### src/rtl/minute_hour_counter.sv
// Minutes/hours stage behind the seconds counter. In run mode it follows the seconds wrap.
// In set mode the two buttons step one field, with hold-to-auto-repeat.
//
// Button repeat FSM (one per button):
//   state     | meaning
//   ST_HOLD   | released, or held and waiting out HOLD_CYCLES before the first repeat
//   ST_REPEAT | held past the hold time; one event every REPEAT_CYCLES
module minute_hour_counter #(
   parameter int HOLD_CYCLES   = 50000000,
   parameter int REPEAT_CYCLES = 12500000
) (
   input  logic       clk_i,
   input  logic       rst_i,
   input  logic       sec_wrap_i,
   input  logic       mode_i,
   input  logic       sel_i,
   input  logic       add_n_i,
   input  logic       deduct_n_i,
   output logic [5:0] minute_o,
   output logic [4:0] hour_o,
   output logic       minute_wrap_o,
   output logic       day_wrap_o
);

   localparam int MAXC = (HOLD_CYCLES > REPEAT_CYCLES) ? HOLD_CYCLES : REPEAT_CYCLES;
   localparam int CW   = $clog2(MAXC + 1);
   localparam logic [CW-1:0] HOLD_TC   = CW'(HOLD_CYCLES - 1);
   localparam logic [CW-1:0] REPEAT_TC = CW'(REPEAT_CYCLES - 1);

   typedef enum logic {ST_HOLD, ST_REPEAT} state_t;

   // Index 0 = add button, index 1 = deduct button
   logic [1:0]    btn_n;
   logic [1:0]    s1_q, s2_q, p_q;
   state_t        state_q [2];
   state_t        state_d [2];
   logic [CW-1:0] cnt_q [2];
   logic [CW-1:0] cnt_d [2];
   logic [1:0]    btn_ev;

   logic       inc_q, dec_q, sec_q;
   logic       ev_sec;
   logic [5:0] minute_q, minute_d;
   logic [4:0] hour_q, hour_d;
   logic       mwrap_q, mwrap_d, dwrap_q, dwrap_d;

   assign btn_n = {deduct_n_i, add_n_i};

   always_comb begin
      btn_ev = 2'b00;
      for (int b = 0; b < 2; b++) begin
         state_d[b] = state_q[b];
         cnt_d[b]   = cnt_q[b] + CW'(1);
         if (!mode_i || s2_q[b]) begin
            state_d[b] = ST_HOLD;
            cnt_d[b]   = '0;
         end else begin
            case (state_q[b])
               ST_HOLD: begin
                  if (cnt_q[b] == HOLD_TC) begin
                     btn_ev[b]  = 1'b1;
                     state_d[b] = ST_REPEAT;
                     cnt_d[b]   = '0;
                  end
               end
               ST_REPEAT: begin
                  if (cnt_q[b] == REPEAT_TC) begin
                     btn_ev[b] = 1'b1;
                     cnt_d[b]  = '0;
                  end
               end
               default: state_d[b] = ST_HOLD;
            endcase
         end
         if (mode_i && p_q[b] && !s2_q[b]) btn_ev[b] = 1'b1;
      end
   end

   always_comb begin
      minute_d = minute_q;
      hour_d   = hour_q;
      mwrap_d  = 1'b0;
      dwrap_d  = 1'b0;
      ev_sec   = sec_wrap_i & ~sec_q;
      if (!mode_i) begin
         if (ev_sec) begin
            if (minute_q == 6'd59) begin
               minute_d = 6'd0;
               mwrap_d  = 1'b1;
               if (hour_q == 5'd23) begin
                  hour_d  = 5'd0;
                  dwrap_d = 1'b1;
               end else begin
                  hour_d = hour_q + 5'd1;
               end
            end else begin
               minute_d = minute_q + 6'd1;
            end
         end
      end else if (inc_q ^ dec_q) begin
         // Set mode edits one field only; no carry/borrow between fields
         if (sel_i) begin
            if (inc_q) hour_d = (hour_q == 5'd23) ? 5'd0 : hour_q + 5'd1;
            else       hour_d = (hour_q == 5'd0) ? 5'd23 : hour_q - 5'd1;
         end else begin
            if (inc_q) minute_d = (minute_q == 6'd59) ? 6'd0 : minute_q + 6'd1;
            else       minute_d = (minute_q == 6'd0) ? 6'd59 : minute_q - 6'd1;
         end
      end
   end

   always_ff @(posedge clk_i) begin
      if (rst_i) begin
         s1_q     <= 2'b11;
         s2_q     <= 2'b11;
         p_q      <= 2'b11;
         for (int b = 0; b < 2; b++) begin
            state_q[b] <= ST_HOLD;
            cnt_q[b]   <= '0;
         end
         inc_q    <= 1'b0;
         dec_q    <= 1'b0;
         sec_q    <= 1'b0;
         minute_q <= 6'd0;
         hour_q   <= 5'd0;
         mwrap_q  <= 1'b0;
         dwrap_q  <= 1'b0;
      end else begin
         s1_q     <= btn_n;
         s2_q     <= s1_q;
         p_q      <= s2_q;
         for (int b = 0; b < 2; b++) begin
            state_q[b] <= state_d[b];
            cnt_q[b]   <= cnt_d[b];
         end
         inc_q    <= btn_ev[0];
         dec_q    <= btn_ev[1];
         sec_q    <= sec_wrap_i;
         minute_q <= minute_d;
         hour_q   <= hour_d;
         mwrap_q  <= mwrap_d;
         dwrap_q  <= dwrap_d;
      end
   end

   assign minute_o      = minute_q;
   assign hour_o        = hour_q;
   assign minute_wrap_o = mwrap_q;
   assign day_wrap_o    = dwrap_q;

endmodule

### config.mk
export PLATFORM = asap7
export DESIGN_NAME = minute_hour_counter
export DESIGN_NICKNAME = d
export VERILOG_FILES = /design/src/rtl/minute_hour_counter.sv
export SDC_FILE = /design/constraint.sdc
export NUM_CORES = 1
export LEC_CHECK = 0
export BUFFER_PORTS_ARGS = -buffer_cell BUFx2_ASAP7_75t_R
export CORE_AREA = 1 1 11.1 11.3
export CORNER = BC
export CTS_CLUSTER_DIAMETER = 10
export DETAILED_ROUTE_END_ITERATION = 10
export DIE_AREA = 0 0 12.1 12.3
export HOLD_SLACK_MARGIN = 5.0
export PLACE_DENSITY_LB_ADDON = 0.1
export SLEW_MARGIN = 20
export SYNTH_ARGS = -nofsm -noshare
export SYNTH_HDL_FRONTEND = slang
export SYNTH_SLANG_ARGS = --single-unit
### constraint.sdc
# times in ps, capacitances in fF
create_clock -name clk_i -period 240 [get_ports clk_i]
set_input_delay 48 -clock clk_i [delete_from_list [all_inputs] [get_ports clk_i]]
set_output_delay 48 -clock clk_i [all_outputs]
set_load 0.5 [all_outputs]
### asap7_excerpts/config.mk
# From asap7/config.mk (excerpt)
# A value set with ?= is a default, which the design's own settings replace.
export DONT_USE_CELLS          = *x1p*_ASAP7* *xp*_ASAP7*
export DONT_USE_CELLS          += SDF* ICG*
export IO_PLACER_H             ?= M4
export IO_PLACER_V             ?= M5
export PLACE_DENSITY ?= 0.60
export MIN_ROUTING_LAYER       ?= M2
export MIN_CLK_ROUTING_LAYER   ?= M4
export MAX_ROUTING_LAYER       ?= M7
### asap7_excerpts/tech.lef
# From asap7/lef/asap7_tech_1x_201209.lef (excerpt)
LAYER M1
  TYPE ROUTING ;
  DIRECTION VERTICAL ;
  PITCH 0.036 ;
  WIDTH 0.018 ;
END M1
LAYER M2
  TYPE ROUTING ;
  DIRECTION HORIZONTAL ;
  WIDTH 0.018 ;
  PITCH 0.045 0.036 ;
END M2
LAYER M3
  TYPE ROUTING ;
  DIRECTION VERTICAL ;
  PITCH 0.036 ;
  WIDTH 0.018 ;
END M3
LAYER M4
  TYPE ROUTING ;
  DIRECTION HORIZONTAL ;
  PITCH 0.048 ;
  WIDTH 0.024 ;
END M4
LAYER M5
  TYPE ROUTING ;
  DIRECTION VERTICAL ;
  PITCH 0.048 ;
  WIDTH 0.024 ;
END M5
LAYER M6
  TYPE ROUTING ;
  DIRECTION HORIZONTAL ;
  PITCH 0.064 ;
  WIDTH 0.032 ;
END M6
LAYER M7
  TYPE ROUTING ;
  DIRECTION VERTICAL ;
  PITCH 0.064 ;
  WIDTH 0.032 ;
  TYPE ROUTING ;
  DIRECTION VERTICAL ;
END M7
# From asap7/lef/asap7sc7p5t_28_R_1x_220121a.lef (excerpt)
SITE asap7sc7p5t
  CLASS CORE ;
  SIZE 0.054 BY 0.270 ;
END asap7sc7p5t
### asap7_excerpts/setRC.tcl
# From asap7/setRC.tcl (excerpt)
# Resistance in kohm and capacitance in fF, per um of wire. Final timing uses extracted values instead.
set_layer_rc -layer M2 -resistance 4.62311E-02 -capacitance 1.84542E-01
set_layer_rc -layer M3 -resistance 3.63251E-02 -capacitance 1.53955E-01
set_layer_rc -layer M4 -resistance 2.03083E-02 -capacitance 1.89434E-01
set_layer_rc -layer M5 -resistance 1.93005E-02 -capacitance 1.71593E-01
set_layer_rc -layer M6 -resistance 1.18619E-02 -capacitance 1.76146E-01
set_layer_rc -layer M7 -resistance 1.25311E-02 -capacitance 1.47030E-01
set_wire_rc -signal -resistance 3.23151E-02 -capacitance 1.73323E-01
set_wire_rc -clock -resistance 5.13971E-02 -capacitance 1.44549E-01
### asap7_excerpts/cells.lib
/* Excerpt of the cell library that the flow read, with its values unchanged. Cells: for some kinds
   of gate, the type with the most total area after synthesis (run 1). Some cells of the worst setup
   path after layout (run 1) are included. Delay tables are given for some arcs of that path, cut to
   the rows and columns near its slews and loads. Where several tables fit an arc's edges, the
   slowest sets its delay; tables that set no delay on this path are left out. The other tables are
   samples, cut to their first index points. All files have the units and conditions of the first.
   Everything else is left out. */
/* asap7/lib/NLDM/asap7sc7p5t_OA_RVT_FF_nldm_211120.lib.gz */
library (asap7sc7p5t_OA_RVT_FF_nldm_211120) {
  delay_model : table_lookup;
  capacitive_load_unit (1,ff);
  leakage_power_unit : "1pW";
  time_unit : "1ps";
  voltage_unit : "1V";
  input_threshold_pct_fall : 50;
  input_threshold_pct_rise : 50;
  nom_temperature : 0;
  nom_voltage : 0.77;
  output_threshold_pct_fall : 50;
  output_threshold_pct_rise : 50;
  slew_lower_threshold_pct_fall : 10;
  slew_lower_threshold_pct_rise : 10;
  slew_upper_threshold_pct_fall : 90;
  slew_upper_threshold_pct_rise : 90;
  operating_conditions (PVT_0P77V_0C) {
    process : 1;
    temperature : 0;
    voltage : 0.77;
  }
  lu_table_template (delay_template_7x7_x1) {
    variable_1 : input_net_transition;
    variable_2 : total_output_net_capacitance;
  }
  cell (OA211x2_ASAP7_75t_R) {
    area : 0.11664;
    pin (Y) {
      direction : output;
      function : "(A1 * B * C) + (A2 * B * C)";
      timing () {
        related_pin : "B";
        timing_sense : positive_unate;
        timing_type : combinational;
        when : "(A1 * A2 * C)";
        cell_fall (delay_template_7x7_x1) {
          index_1 ("10, 20, 40");
          index_2 ("1.44, 2.88");
          values ( \
            "27.1545, 30.0301", \
            "30.2822, 33.1619", \
            "37.2423, 40.0897" \
          );
        }
      }
    }
    pin (A1) {
      direction : input;
      capacitance : 0.541166;
    }
    pin (A2) {
      direction : input;
      capacitance : 0.570419;
    }
    pin (B) {
      direction : input;
      capacitance : 0.437017;
    }
    pin (C) {
      direction : input;
      capacitance : 0.447261;
    }
  }
  cell (OAI21x1_ASAP7_75t_R) {
    area : 0.11664;
    leakage_power () {
      value : 91.5746;
    }
    pin (Y) {
      direction : output;
      function : "(!A1 * !A2) + (!B)";
    }
    pin (A1) {
      direction : input;
      capacitance : 1.23921;
    }
    pin (A2) {
      direction : input;
      capacitance : 1.07892;
    }
    pin (B) {
      direction : input;
      capacitance : 1.37889;
    }
  }
}
/* asap7/lib/NLDM/asap7sc7p5t_SIMPLE_RVT_FF_nldm_211120.lib.gz */
library (asap7sc7p5t_SIMPLE_RVT_FF_nldm_250407) {
  lu_table_template (delay_template_7x7) {
    variable_1 : input_net_transition;
    variable_2 : total_output_net_capacitance;
  }
  cell (AND3x1_ASAP7_75t_R) {
    area : 0.08748;
    cell_leakage_power : 64.4823;
    leakage_power () {
      value : 64.4823;
    }
    pin (Y) {
      direction : output;
      function : "(A * B * C)";
    }
    pin (A) {
      direction : input;
      capacitance : 0.653322;
    }
    pin (B) {
      direction : input;
      capacitance : 0.612447;
    }
    pin (C) {
      direction : input;
      capacitance : 0.645417;
    }
  }
  cell (AND3x2_ASAP7_75t_R) {
    area : 0.10206;
    pin (Y) {
      direction : output;
      function : "(A * B * C)";
      timing () {
        related_pin : "C";
        timing_sense : positive_unate;
        timing_type : combinational;
        cell_fall (delay_template_7x7) {
          index_1 ("10, 20, 40");
          index_2 ("11.52, 23.04");
          values ( \
            "27.597, 41.0761", \
            "30.8126, 44.3059", \
            "35.7836, 49.2704" \
          );
        }
      }
    }
    pin (A) {
      direction : input;
      capacitance : 0.654126;
    }
    pin (B) {
      direction : input;
      capacitance : 0.612335;
    }
    pin (C) {
      direction : input;
      capacitance : 0.645518;
    }
  }
  cell (OR5x1_ASAP7_75t_R) {
    area : 0.11664;
    pin (Y) {
      direction : output;
      function : "(A) + (B) + (C) + (D) + (E)";
      timing () {
        related_pin : "E";
        timing_sense : positive_unate;
        timing_type : combinational;
        cell_fall (delay_template_7x7) {
          index_1 ("5, 10, 20");
          index_2 ("0.72, 1.44, 2.88");
          values ( \
            "31.5083, 34.6834, 39.835", \
            "32.3439, 35.5111, 40.6736", \
            "33.7983, 36.968, 42.1233" \
          );
        }
      }
    }
    pin (A) {
      direction : input;
      capacitance : 0.56734;
    }
    pin (B) {
      direction : input;
      capacitance : 0.522478;
    }
    pin (C) {
      direction : input;
      capacitance : 0.520474;
    }
    pin (D) {
      direction : input;
      capacitance : 0.52088;
    }
    pin (E) {
      direction : input;
      capacitance : 0.561649;
    }
  }
}
/* asap7/lib/NLDM/asap7sc7p5t_SEQ_RVT_FF_nldm_220123.lib */
library (asap7sc7p5t_SEQ_RVT_FF_nldm_220123) {
  lu_table_template (delay_template_7x7) {
    variable_1 : input_net_transition;
    variable_2 : total_output_net_capacitance;
  }
  power_lut_template (passive_power_template_7x1) {
    variable_1 : input_transition_time;
  }
  cell (DFFHQNx1_ASAP7_75t_R) {
    area : 0.2916;
    leakage_power () {
      value : 150.698;
    }
    pin (QN) {
      direction : output;
      function : "IQN";
      timing () {
        related_pin : "CLK";
        timing_sense : non_unate;
        timing_type : rising_edge;
        cell_fall (delay_template_7x7) {
          index_1 ("10, 20, 40, 80");
          index_2 ("1.44, 2.88, 5.76");
          values ( \
            "37.3171, 43.095, 51.954", \
            "40.0331, 45.8049, 54.6668", \
            "43.9543, 49.7248, 58.5865", \
            "49.1282, 54.8955, 63.7651" \
          );
        }
      }
    }
    pin (CLK) {
      direction : input;
      capacitance : 0.52201;
      internal_power () {
        when : "(!D * !QN)";
        fall_power (passive_power_template_7x1) {
          index_1 ("5, 10, 20");
          values ( \
            "0.729938, 0.724046, 0.718802" \
          );
        }
      }
    }
    pin (D) {
      direction : input;
      capacitance : 0.62135;
    }
    ff (IQN,IQNN) {
      clocked_on : "CLK";
      next_state : "!D";
    }
  }
}
# Cells and area after synthesis (run 1), for the excerpt's cell types
# synth_cells_by_type
cell,count,total_area_um2
DFFHQNx1,76,22.162
AND3x1,40,3.499
OAI21x1,22,2.566
OR5x1,7,0.816
OA211x2,5,0.583
AND3x2,5,0.510
types not in the excerpt (26),253,24.567
all cells,408,54.704

# Cell delays on the worst setup path of the routed design (run 1)
# With extracted wires. A load is pins plus wire; the timer also models wire resistance, so a delay can differ from the table's value at that load.
# layout_launch
path_kind,reg-to-reg
launch_clock_arrival_ps,47.2
# layout_path_arcs
cell,pins,edge_in_out,input_wire_delay_ps,input_transition_ps,output_load_fF,arc_delay_ps,t_out_ps
DFFHQNx1,CLK -> QN,rise -> fall,0.0,27.4,2.59,46.0,93.3
OR3x1,C -> Y,fall -> fall,0.1,23.6,2.15,27.4,120.7
OR5x1,E -> Y,fall -> fall,0.2,16.2,1.36,36.0,157.0
OR5x1,E -> Y,fall -> fall,0.1,14.9,2.21,38.9,196.0
AND3x2,C -> Y,fall -> fall,0.2,19.7,13.77,32.7,228.8
OA211x2,B -> Y,fall -> fall,1.1,39.2,0.65,35.4,265.4
# layout_path_end
t_arrival_ps,265.4
required_ps,286.4
setup_slack_ps,21.0

==> flow_summary.json, run 1 <==
{
  "dieArea_um2": 148.8,
  "avgSynthCellArea_um2": 0.1341,
  "postLayoutCellArea_um2": 60.38,
  "grt_setup_unrepaired": "false",
  "synth_seq_cells": 76,
  "worst-slew-pin-transition_ps": 70.57,
  "min_from": "add_n_i",
  "yosys.area.top_type_share_pct": 40.51,
  "drv_slew": 0,
  "syn-instance-count": 408,
  "p_leak_uw": 0.03866,
  "cp-start-kind": "flip-flop",
  "status": "finished clean",
  "worstPathRequired_ps": 286,
  "synthDistinctLibCells": 32,
  "finalCoreUtilization_pct": 60.17,
  "first_iter_violations": 83,
  "period_minus_slack_ps": 219.0,
  "cts-root-buf": "BUFx2",
  "r2r_start": "cnt_q[0][40]",
  "grtUsageTotal_pct": 7.461,
  "seq_power_share_pct": 53.0,
  "rrSetupSlack_ps": 21,
  "top_usage_layer": "M2",
  "rows": 37,
  "holdPathEnd": "s1_q[0]",
  "critPathArrivalTime_ps": 265,
  "swShare_pct": 22.28,
  "synth_fp_nets": 415,
  "p_clk_share_pct": 41.0,
  "cts.sinks": 76,
  "drtPass1Iterations": 2,
  "cp-end-kind": "flip-flop",
  "r2r_end": "cnt_q[0][49]",
  "ir_worst_vdd_v": 0.005374,
  "num_vias": 3580,
  "grt_start_max_net_pins": 18,
  "finalWorstSetupSlack_ps": 20.99,
  "holdBufCountCts": 0,
  "place.gp.congestion": 0.5224,
  "portBuffers": 19,
  "crit_path_max_fanout": 15,
  "power_uw": 919.3,
  "diodes": 0,
  "grt_pass1_wl_um": 1477,
  "cts_tree": "built",
  "worstSetupPathType": "reg -> reg",
  "htree_levels": 3,
  "final-hold-violation-count": 0,
  "slew_headroom_pct": 77.95,
  "min_path_type": "in -> reg",
  "areaGrowthSynthToFinish_pct": 10.37,
  "numCtsBuffers": 9,
  "use_m4_pct": 2.446,
  "skew_ps": 3.794,
  "dp_slack_ps": 19.22,
  "chipHeight_um": 12.30,
  "clk_latency_ps": 48,
  "cts_setup_buffers": 0,
  "min_path_cells": 2,
  "ioPinCount": 20,
  "timing.final.crit_share_pct": 91.26,
  "syn_area_um2": 54.70,
  "first_global_vias": 3409,
  "tns_ps": 0,
  "drc": 0,
  "cts_resized": 0,
  "viasPerCell": 6.938,
  "yosysSeqAreaShare_pct": 40.51,
  "hpwl_um": 625,
  "overflow": 0,
  "combinationalPowerShare_pct": 6.0,
  "final_nets": 445,
  "yosysTopAreaCell": "DFFHQNx1",
  "routedWlPerCell_um": 1.659,
  "detail-route-antenna-nets": 0,
  "core_um2": 100.3,
  "internal_power_uw": 714.5,
  "use_m2_pct": 17.15,
  "cts_max_path_buffers": 2,
  "drv_cap": 0,
  "rr_worst_depth": 5,
  "routed_wl_um": 856,
  "setup_viol": 0,
  "power_density_mw_per_mm2": 15230,
  "fmax_mhz": 4566,
  "dpl-instance-area_um2": 58.28,
  "start_util_pct": 54.52,
  "die_w_um": 12.10,
  "yosysWarnings": 1,
  "grtUsagem3_pct": 13.99,
  "p_sw_uw": 204.8,
  "drive_gt1_share_pct": 30.09,
  "synth.top_cells.by_area": "DFFHQNx1 (41%), AND3x1 (6.4%), OAI21x1 (4.7%)",
  "clkSlewWorstSetupHoldPaths_ps": 27
}
-- layer usage --
layer	share of wire (%)	routed length [µm]
M7	0	0
M6	0	0
M5	2.8	24
M4	6.4	55
M3	48	411
M2	43	366
-- per-stage QoR --
step                      cells  hold slack [ps]
final                       516            11.63
after global routing        516            5.730
after CTS                   515            7.002
after detailed placement    500            31.24
after global placement      500            30.78
after floorplan             408            30.38
-- kinds of logic after synthesis --
group	synth area share (%)
simple gates	35.42
flops	40.51
compound gates	12.02
buf+inv	5.304
xor+xnor	6.743
-- cell usage in the layout, fill, tap and decap left out, types with 5 or more instances in the layout --
cell type   n
NOR2x1      9
OR5x1       7
OA211x2     5
AND2x4      6
AND2x2     14
INVx1      31
AND3x1     40
AND4x1     17
DFFHQNx1   76
OR3x1      29
AOI21x1     9
XNOR2x2     8
AO21x1      8
OR4x1      21
BUFx3      18
AO32x1      5
XOR2x2     15
BUFx2      30
AND3x2      5
NAND2x1    27
OAI21x1    22
OR2x2      18
-- sequential cells by signal, indices dropped and copies added, names as in the netlist --
signal         count
hour_o             5
p_q                2
cnt_q             52
minute_o           6
sec_q              1
inc_q              1
minute_wrap_o      1
s1_q               2
day_wrap_o         1
s2_q               2
dec_q              1
state_q            2
-- layout make-up --
cell class	count	area, µm²
clock buffers	14	1.954
flip-flops and latches	76	22.16
multi-input cells	282	29.64
inverters	31	1.356
repair buffers	38	3.033
well taps	74	2.158
fillers	544	39.96
clock inverters	1	0.07290
-- synthesized netlist by cell type --
library cell,number
AND2x2,14
AND2x4,6
AND3x1,40
AND3x2,5
AND4x1,17
AND5x1,1
AO21x1,8
AO32x1,5
AOI211x1,1
AOI21x1,9
BUFx2,16
BUFx3,1
BUFx6f,2
DFFHQNx1,76
INVx1,31
NAND2x1,27
NAND3x1,2
NOR2x1,9
NOR3x1,4
OA211x2,5
OA21x2,4
OA31x2,1
OA33x2,2
OAI21x1,22
OR2x2,18
OR3x1,29
OR3x2,1
OR3x4,1
OR4x1,21
OR5x1,7
XNOR2x2,8
XOR2x2,15
-- power groups by stage --
stage | Combinational (µW) | Clock (µW) | Sequential, µW
global route | 57.6 | 398 | 488
CTS | 55.0 | 382 | 487
floorplan | 46.3 | 0 | 504
finish | 55.2 | 377 | 487
global placement | 54.7 | 0 | 506
detailed placement | 54.8 | 0 | 506
-- worst max-delay path, stage by stage, from the launching register on --
cell	delay (ps)
DFFHQNx1	46
OR3x1	27
OR5x1	36
OR5x1	39
AND3x2	33
OA211x2	35
-- how the worst max path moves through the flow --
stage                      start           end  slack [ps]  depth (start not counted)
CTS                 cnt_q[0][40]  cnt_q[0][48]          22                          5
global placement    cnt_q[0][40]  cnt_q[0][48]          23                          5
finish              cnt_q[0][40]  cnt_q[0][49]          21                          5
global route         cnt_q[0][6]  cnt_q[0][15]          14                          6
floorplan            cnt_q[0][0]  cnt_q[0][17]           7                          6
detailed placement  cnt_q[0][40]  cnt_q[0][49]          19                          5
Power figures use the tool's default switching activity.
==> run 2: changes to the inputs <==
Settings changed: CORE_AREA 1 1 11.1 11.3 to 1 1 15.3 8.4, CTS_CLUSTER_DIAMETER 10 to 5, DIE_AREA 0 0 12.1 12.3 to 0 0 16.3 9.4, HOLD_SLACK_MARGIN 5.0 to unset.
==> flow_summary.json, run 2 (synthesis gave the netlist of run 1 again) <==
{
  "grt_start_max_net_pins": 18,
  "ioPinCount": 20,
  "period_minus_slack_ps": 217.9,
  "cp-start-kind": "flip-flop",
  "route.m3.wl_um": 365,
  "setup_viol": 0,
  "areaGrowthSynthToFinish_pct": 9.835,
  "p_leak_uw": 0.03923,
  "diodes": 0,
  "path_cells": "OR4x1 -> OR5x1 -> OR4x1 -> AND3x2 -> OA211x2",
  "numCtsBuffers": 9,
  "final-hold-violation-count": 0,
  "cts-root-buf": "BUFx4",
  "final_nets": 448,
  "swShare_pct": 22.15,
  "min_from": "rst_i",
  "worst-slew-pin-transition_ps": 67.74,
  "first_global_vias": 3286,
  "detail-route-antenna-nets": 0,
  "slew_headroom_pct": 78.83,
  "viasPerCell": 7.463,
  "p_sw_uw": 204.9,
  "layout_common_cells": "DFFHQNx1 (76), AND3x1 (40), INVx1 (31)",
  "drv_slew": 0,
  "mostFrequentLayoutCell": "DFFHQNx1",
  "cp-end-kind": "flip-flop",
  "worst_path_most_repeated_cell": "OR4x1",
  "ir_worst_vdd_v": 0.004040,
  "finalWorstSetupSlack_ps": 22.14,
  "place.gp.congestion": 0.5885,
  "rows": 27,
  "tns_ps": 0,
  "worstPathRequired_ps": 286,
  "overflow": 0,
  "core_um2": 103.9,
  "internal_power_uw": 720.1,
  "fill_cells": 550,
  "critPathArrivalTime_ps": 264,
  "cts_setup_buffers": 0,
  "cp_slowest_cell": "DFFHQNx1",
  "highest_layer": "M5",
  "power_density_mw_per_mm2": 15400,
  "num_vias": 3724,
  "multiInputGateArea_um2": 29.64,
  "die_w_um": 16.30,
  "clk_latency_ps": 47,
  "htree_levels": 3,
  "drtPass1Iterations": 3,
  "wl_m4_um": 72,
  "grt_setup_unrepaired": "false",
  "grt_pass1_wl_um": 1557,
  "dieArea_um2": 153.2,
  "dp_slack_ps": 19.20,
  "holdBufCountCts": 0,
  "min_path_type": "in -> reg",
  "cts_resized": 0,
  "worstSetupPathType": "reg -> reg",
  "clkSlewWorstSetupHoldPaths_ps": 18,
  "status": "finished clean",
  "seq_power_share_pct": 52.6,
  "routedWlPerCell_um": 1.886,
  "p_clk_share_pct": 41.2,
  "m2Wirelength_um": 489,
  "chipHeight_um": 9.400,
  "hpwl_um": 697.8,
  "regMostFlops": "cnt_q",
  "first_iter_violations": 63,
  "skew_ps": 2.874,
  "routed_wl_um": 941,
  "combinationalPowerShare_pct": 6.2,
  "seqCellArea_um2": 22.16,
  "start_util_pct": 52.64,
  "fmax_mhz": 4590,
  "crit_path_max_fanout": 15,
  "cts_tree": "built",
  "cp-startpoint": "cnt_q[0][46]",
  "largest_reg_flops": 52,
  "drive_gt1_share_pct": 30.56,
  "timing.final.crit_share_pct": 90.77,
  "grtUsageTotal_pct": 7.849,
  "drv_cap": 0,
  "portBuffers": 19,
  "cts_max_path_buffers": 2,
  "cts.sinks": 76,
  "drc": 0,
  "cpPeakStageDelay_ps": 49,
  "r2r_start": "cnt_q[0][46]"
}
run 2: cell types whose count changed in the layout (fill, tap and decap cells not counted), sizes merged:
cell,delta
BUF,+2
INV,+1
run 2: worst max-delay path, delay by kind of cell (launching register included):
kind	cells	cell delay (ps)
compound gates	1	37
flops	1	49
simple gates	4	131
run 2: worst paths after layout:
kind / end / slack, ps / depth (start not counted)
max: cnt_q[0][47] / 22 / 5
min: minute_o[4] / 10 / 2
max reg2reg: cnt_q[0][47] / 22 / 5
min reg2reg: s2_q[0] / 31 / 1
run 2: layer usage:
layer,vias to the layer above,GRT usage [%]
M1,1504,-
M2,2022,22.64
M3,182,11.79
M4,16,2.369
M5,0,1.851
M6,0,0
M7,-,0
run 2: stage by stage:
stage	std cells	total power, µW	instance area, µm²	util, %	hold slack [ps]
after floorplan	408	550.5	54.70	-	30.38
after global placement	484	562.0	58.04	55.85	30.68
after detailed placement	484	562.3	58.04	55.85	30.80
after CTS	499	928.4	60.08	57.81	9.684
after global routing	499	944.5	60.08	57.81	8.608
final	499	925.1	60.08	57.81	10.46
run 2: power groups by stage:
| stage | sequential, µW | clock, µW | combinational, µW |
|---|---|---|---|
| 5_1_grt | 487 | 398 | 60.0 |
| 3_5_place_dp | 505 | 0 | 57.1 |
| 3_3_place_gp | 505 | 0 | 56.9 |
| 4_1_cts | 487 | 384 | 57.3 |
| 2_1_floorplan | 504 | 0 | 46.3 |
| 6_report | 487 | 381 | 57.3 |
run 2: area by class of cell:
cell class,count,share of cell area (%)
Sequential cell,76,36.88
Tap cell,54,2.621
Multi-Input combinational cell,282,49.33
Clock inverter,2,0.2427
Inverter,31,2.257
Timing Repair Buffer,41,5.508
Clock buffer,13,3.155
==> run 3: changes to the inputs <==
Settings changed: GPL_TIMING_DRIVEN set to 0.
==> flow_summary.json, run 3 (synthesis gave the netlist of run 1 again) <==
{
  "fill_cells": 524,
  "grtUsageTotal_pct": 7.554,
  "holdBufCountCts": 0,
  "routed_wl_um": 932,
  "place.gp.congestion": 0.5649,
  "start_util_pct": 52.64,
  "grt_pass1_wl_um": 1506,
  "crit_path_max_fanout": 10,
  "cts.sinks": 76,
  "rr_worst_depth": 8,
  "mostFrequentLayoutCell": "DFFHQNx1",
  "clk_latency_ps": 47,
  "final-hold-violation-count": 0,
  "clkSlewWorstSetupHoldPaths_ps": 18,
  "skew_ps": 3.521,
  "status": "finished clean",
  "viasPerCell": 7.337,
  "drive_gt1_share_pct": 32.44,
  "htree_levels": 3,
  "r2r_end": "cnt_q[0][46]",
  "layout_common_cells": "DFFHQNx1 (72), AND3x1 (40), BUFx2 (36)",
  "r2r_start": "cnt_q[0][26]",
  "ir_worst_vdd_v": 0.005389,
  "fmax_mhz": 4191,
  "dp_slack_ps": -3.945,
  "hpwl_um": 673,
  "core_um2": 103.9,
  "regMostFlops": "cnt_q",
  "drv_slew": 0,
  "drv_cap": 0,
  "cp-end-kind": "flip-flop",
  "worstSetupPathType": "reg -> reg",
  "chipHeight_um": 9.400,
  "rrSetupSlack_ps": 1,
  "first_iter_violations": 120,
  "cts_max_path_buffers": 2,
  "m2Wirelength_um": 470,
  "routedWlPerCell_um": 1.849,
  "critPathArrivalTime_ps": 283,
  "final_nets": 452,
  "wl_m4_um": 85,
  "min_path_type": "in -> reg",
  "grt_start_max_net_pins": 14,
  "detail-route-antenna-nets": 0,
  "num_vias": 3698,
  "cts_tree": "built",
  "cts-root-buf": "BUFx4",
  "areaGrowthSynthToFinish_pct": 10.95,
  "postLayoutCellArea_um2": 60.70,
  "p_leak_uw": 0.03974,
  "drc": 0,
  "worst-slew-pin-transition_ps": 67.99,
  "timing.final.crit_share_pct": 99.42,
  "first_global_vias": 3107,
  "worstPathRequired_ps": 284,
  "power_density_mw_per_mm2": 15880,
  "numCtsBuffers": 9,
  "overflow": 0,
  "finalWorstSetupSlack_ps": 1.396,
  "period_minus_slack_ps": 238.6,
  "diodes": 0,
  "route.m3.wl_um": 363,
  "drtPass1Iterations": 4,
  "tns_ps": 0,
  "rows": 27,
  "die_w_um": 16.30,
  "ioPinCount": 20,
  "cp-start-kind": "flip-flop",
  "portBuffers": 19,
  "crit_end": "cnt_q[0][46]",
  "slew_headroom_pct": 78.75,
  "dpl-instance-area_um2": 57.66,
  "setup_viol": 0,
  "largest_reg_flops": 52,
  "cp-startpoint": "cnt_q[0][26]",
  "dieArea_um2": 153.2
}
==> run 3: repair_timing <==
action	4_1_cts	5_1_grt
pin swaps	0	0
resized for setup	1	4
setup endpoints to repair	2	12
setup buffers	0	7
==> run 3: cell type report <==
cell class / count / area [µm²] / share of cell area (%)
Clock inverter: 3 / 0.2479 / 0.4084
Tap cell: 54 / 1.575 / 2.594
Sequential cell: 76 / 22.22 / 36.61
Inverter: 31 / 1.356 / 2.234
Multi-Input combinational cell: 282 / 29.66 / 48.86
Timing Repair Buffer: 26 / 1.997 / 3.291
Clock buffer: 13 / 2.100 / 3.459
Buffer: 19 / 1.545 / 2.546
==> run 3: worst min path at each step <==
stage | cells after the start | endpoint | startpoint | slack (ps)
CTS | 2 | minute_o[4] | rst_i | 10
global route | 2 | minute_o[4] | rst_i | 9
global placement | 1 | s2_q[0] | s1_q[0] | 31
detailed placement | 1 | s2_q[0] | s1_q[0] | 31
finish | 2 | minute_o[4] | rst_i | 12
floorplan | 1 | s2_q[0] | s1_q[0] | 30
==> run 3: power by group <==
group          switching, µW  internal, µW  leakage, µW  total (µW)
Clock                    178           241      0.00205         419
Sequential              5.04           481       0.0125         486
Combinational           29.7          28.8       0.0252        58.5
Total                    213           751       0.0397         964
==> run 3: layer usage <==
metal	global-route usage, %	share of wire [%]
M2	21.89	50
M3	11.23	39
M4	2.524	9.1
M5	1.519	1.2
M6	0	0.11
M7	0	0
==> run 3: per-stage QoR <==
stage	hold slack, ps	power (µW)	util, %	cells
finish	11.74	963.6	58.40	504
global route	9.363	983.0	58.40	504
CTS	10.16	967.8	57.76	497
detailed placement	31.11	562.1	55.49	481
global placement	31.10	561.9	55.49	481
floorplan	30.38	550.5	-	408
==> run 3: critical path: stages, from the launching register on <==
cell	delay, ps
DFFHQNx2	48
OR5x1	35
BUFx3	19
OR2x2	19
BUFx6f	15
OR5x1	37
AND3x2	23
BUFx6f	19
AND2x4	16
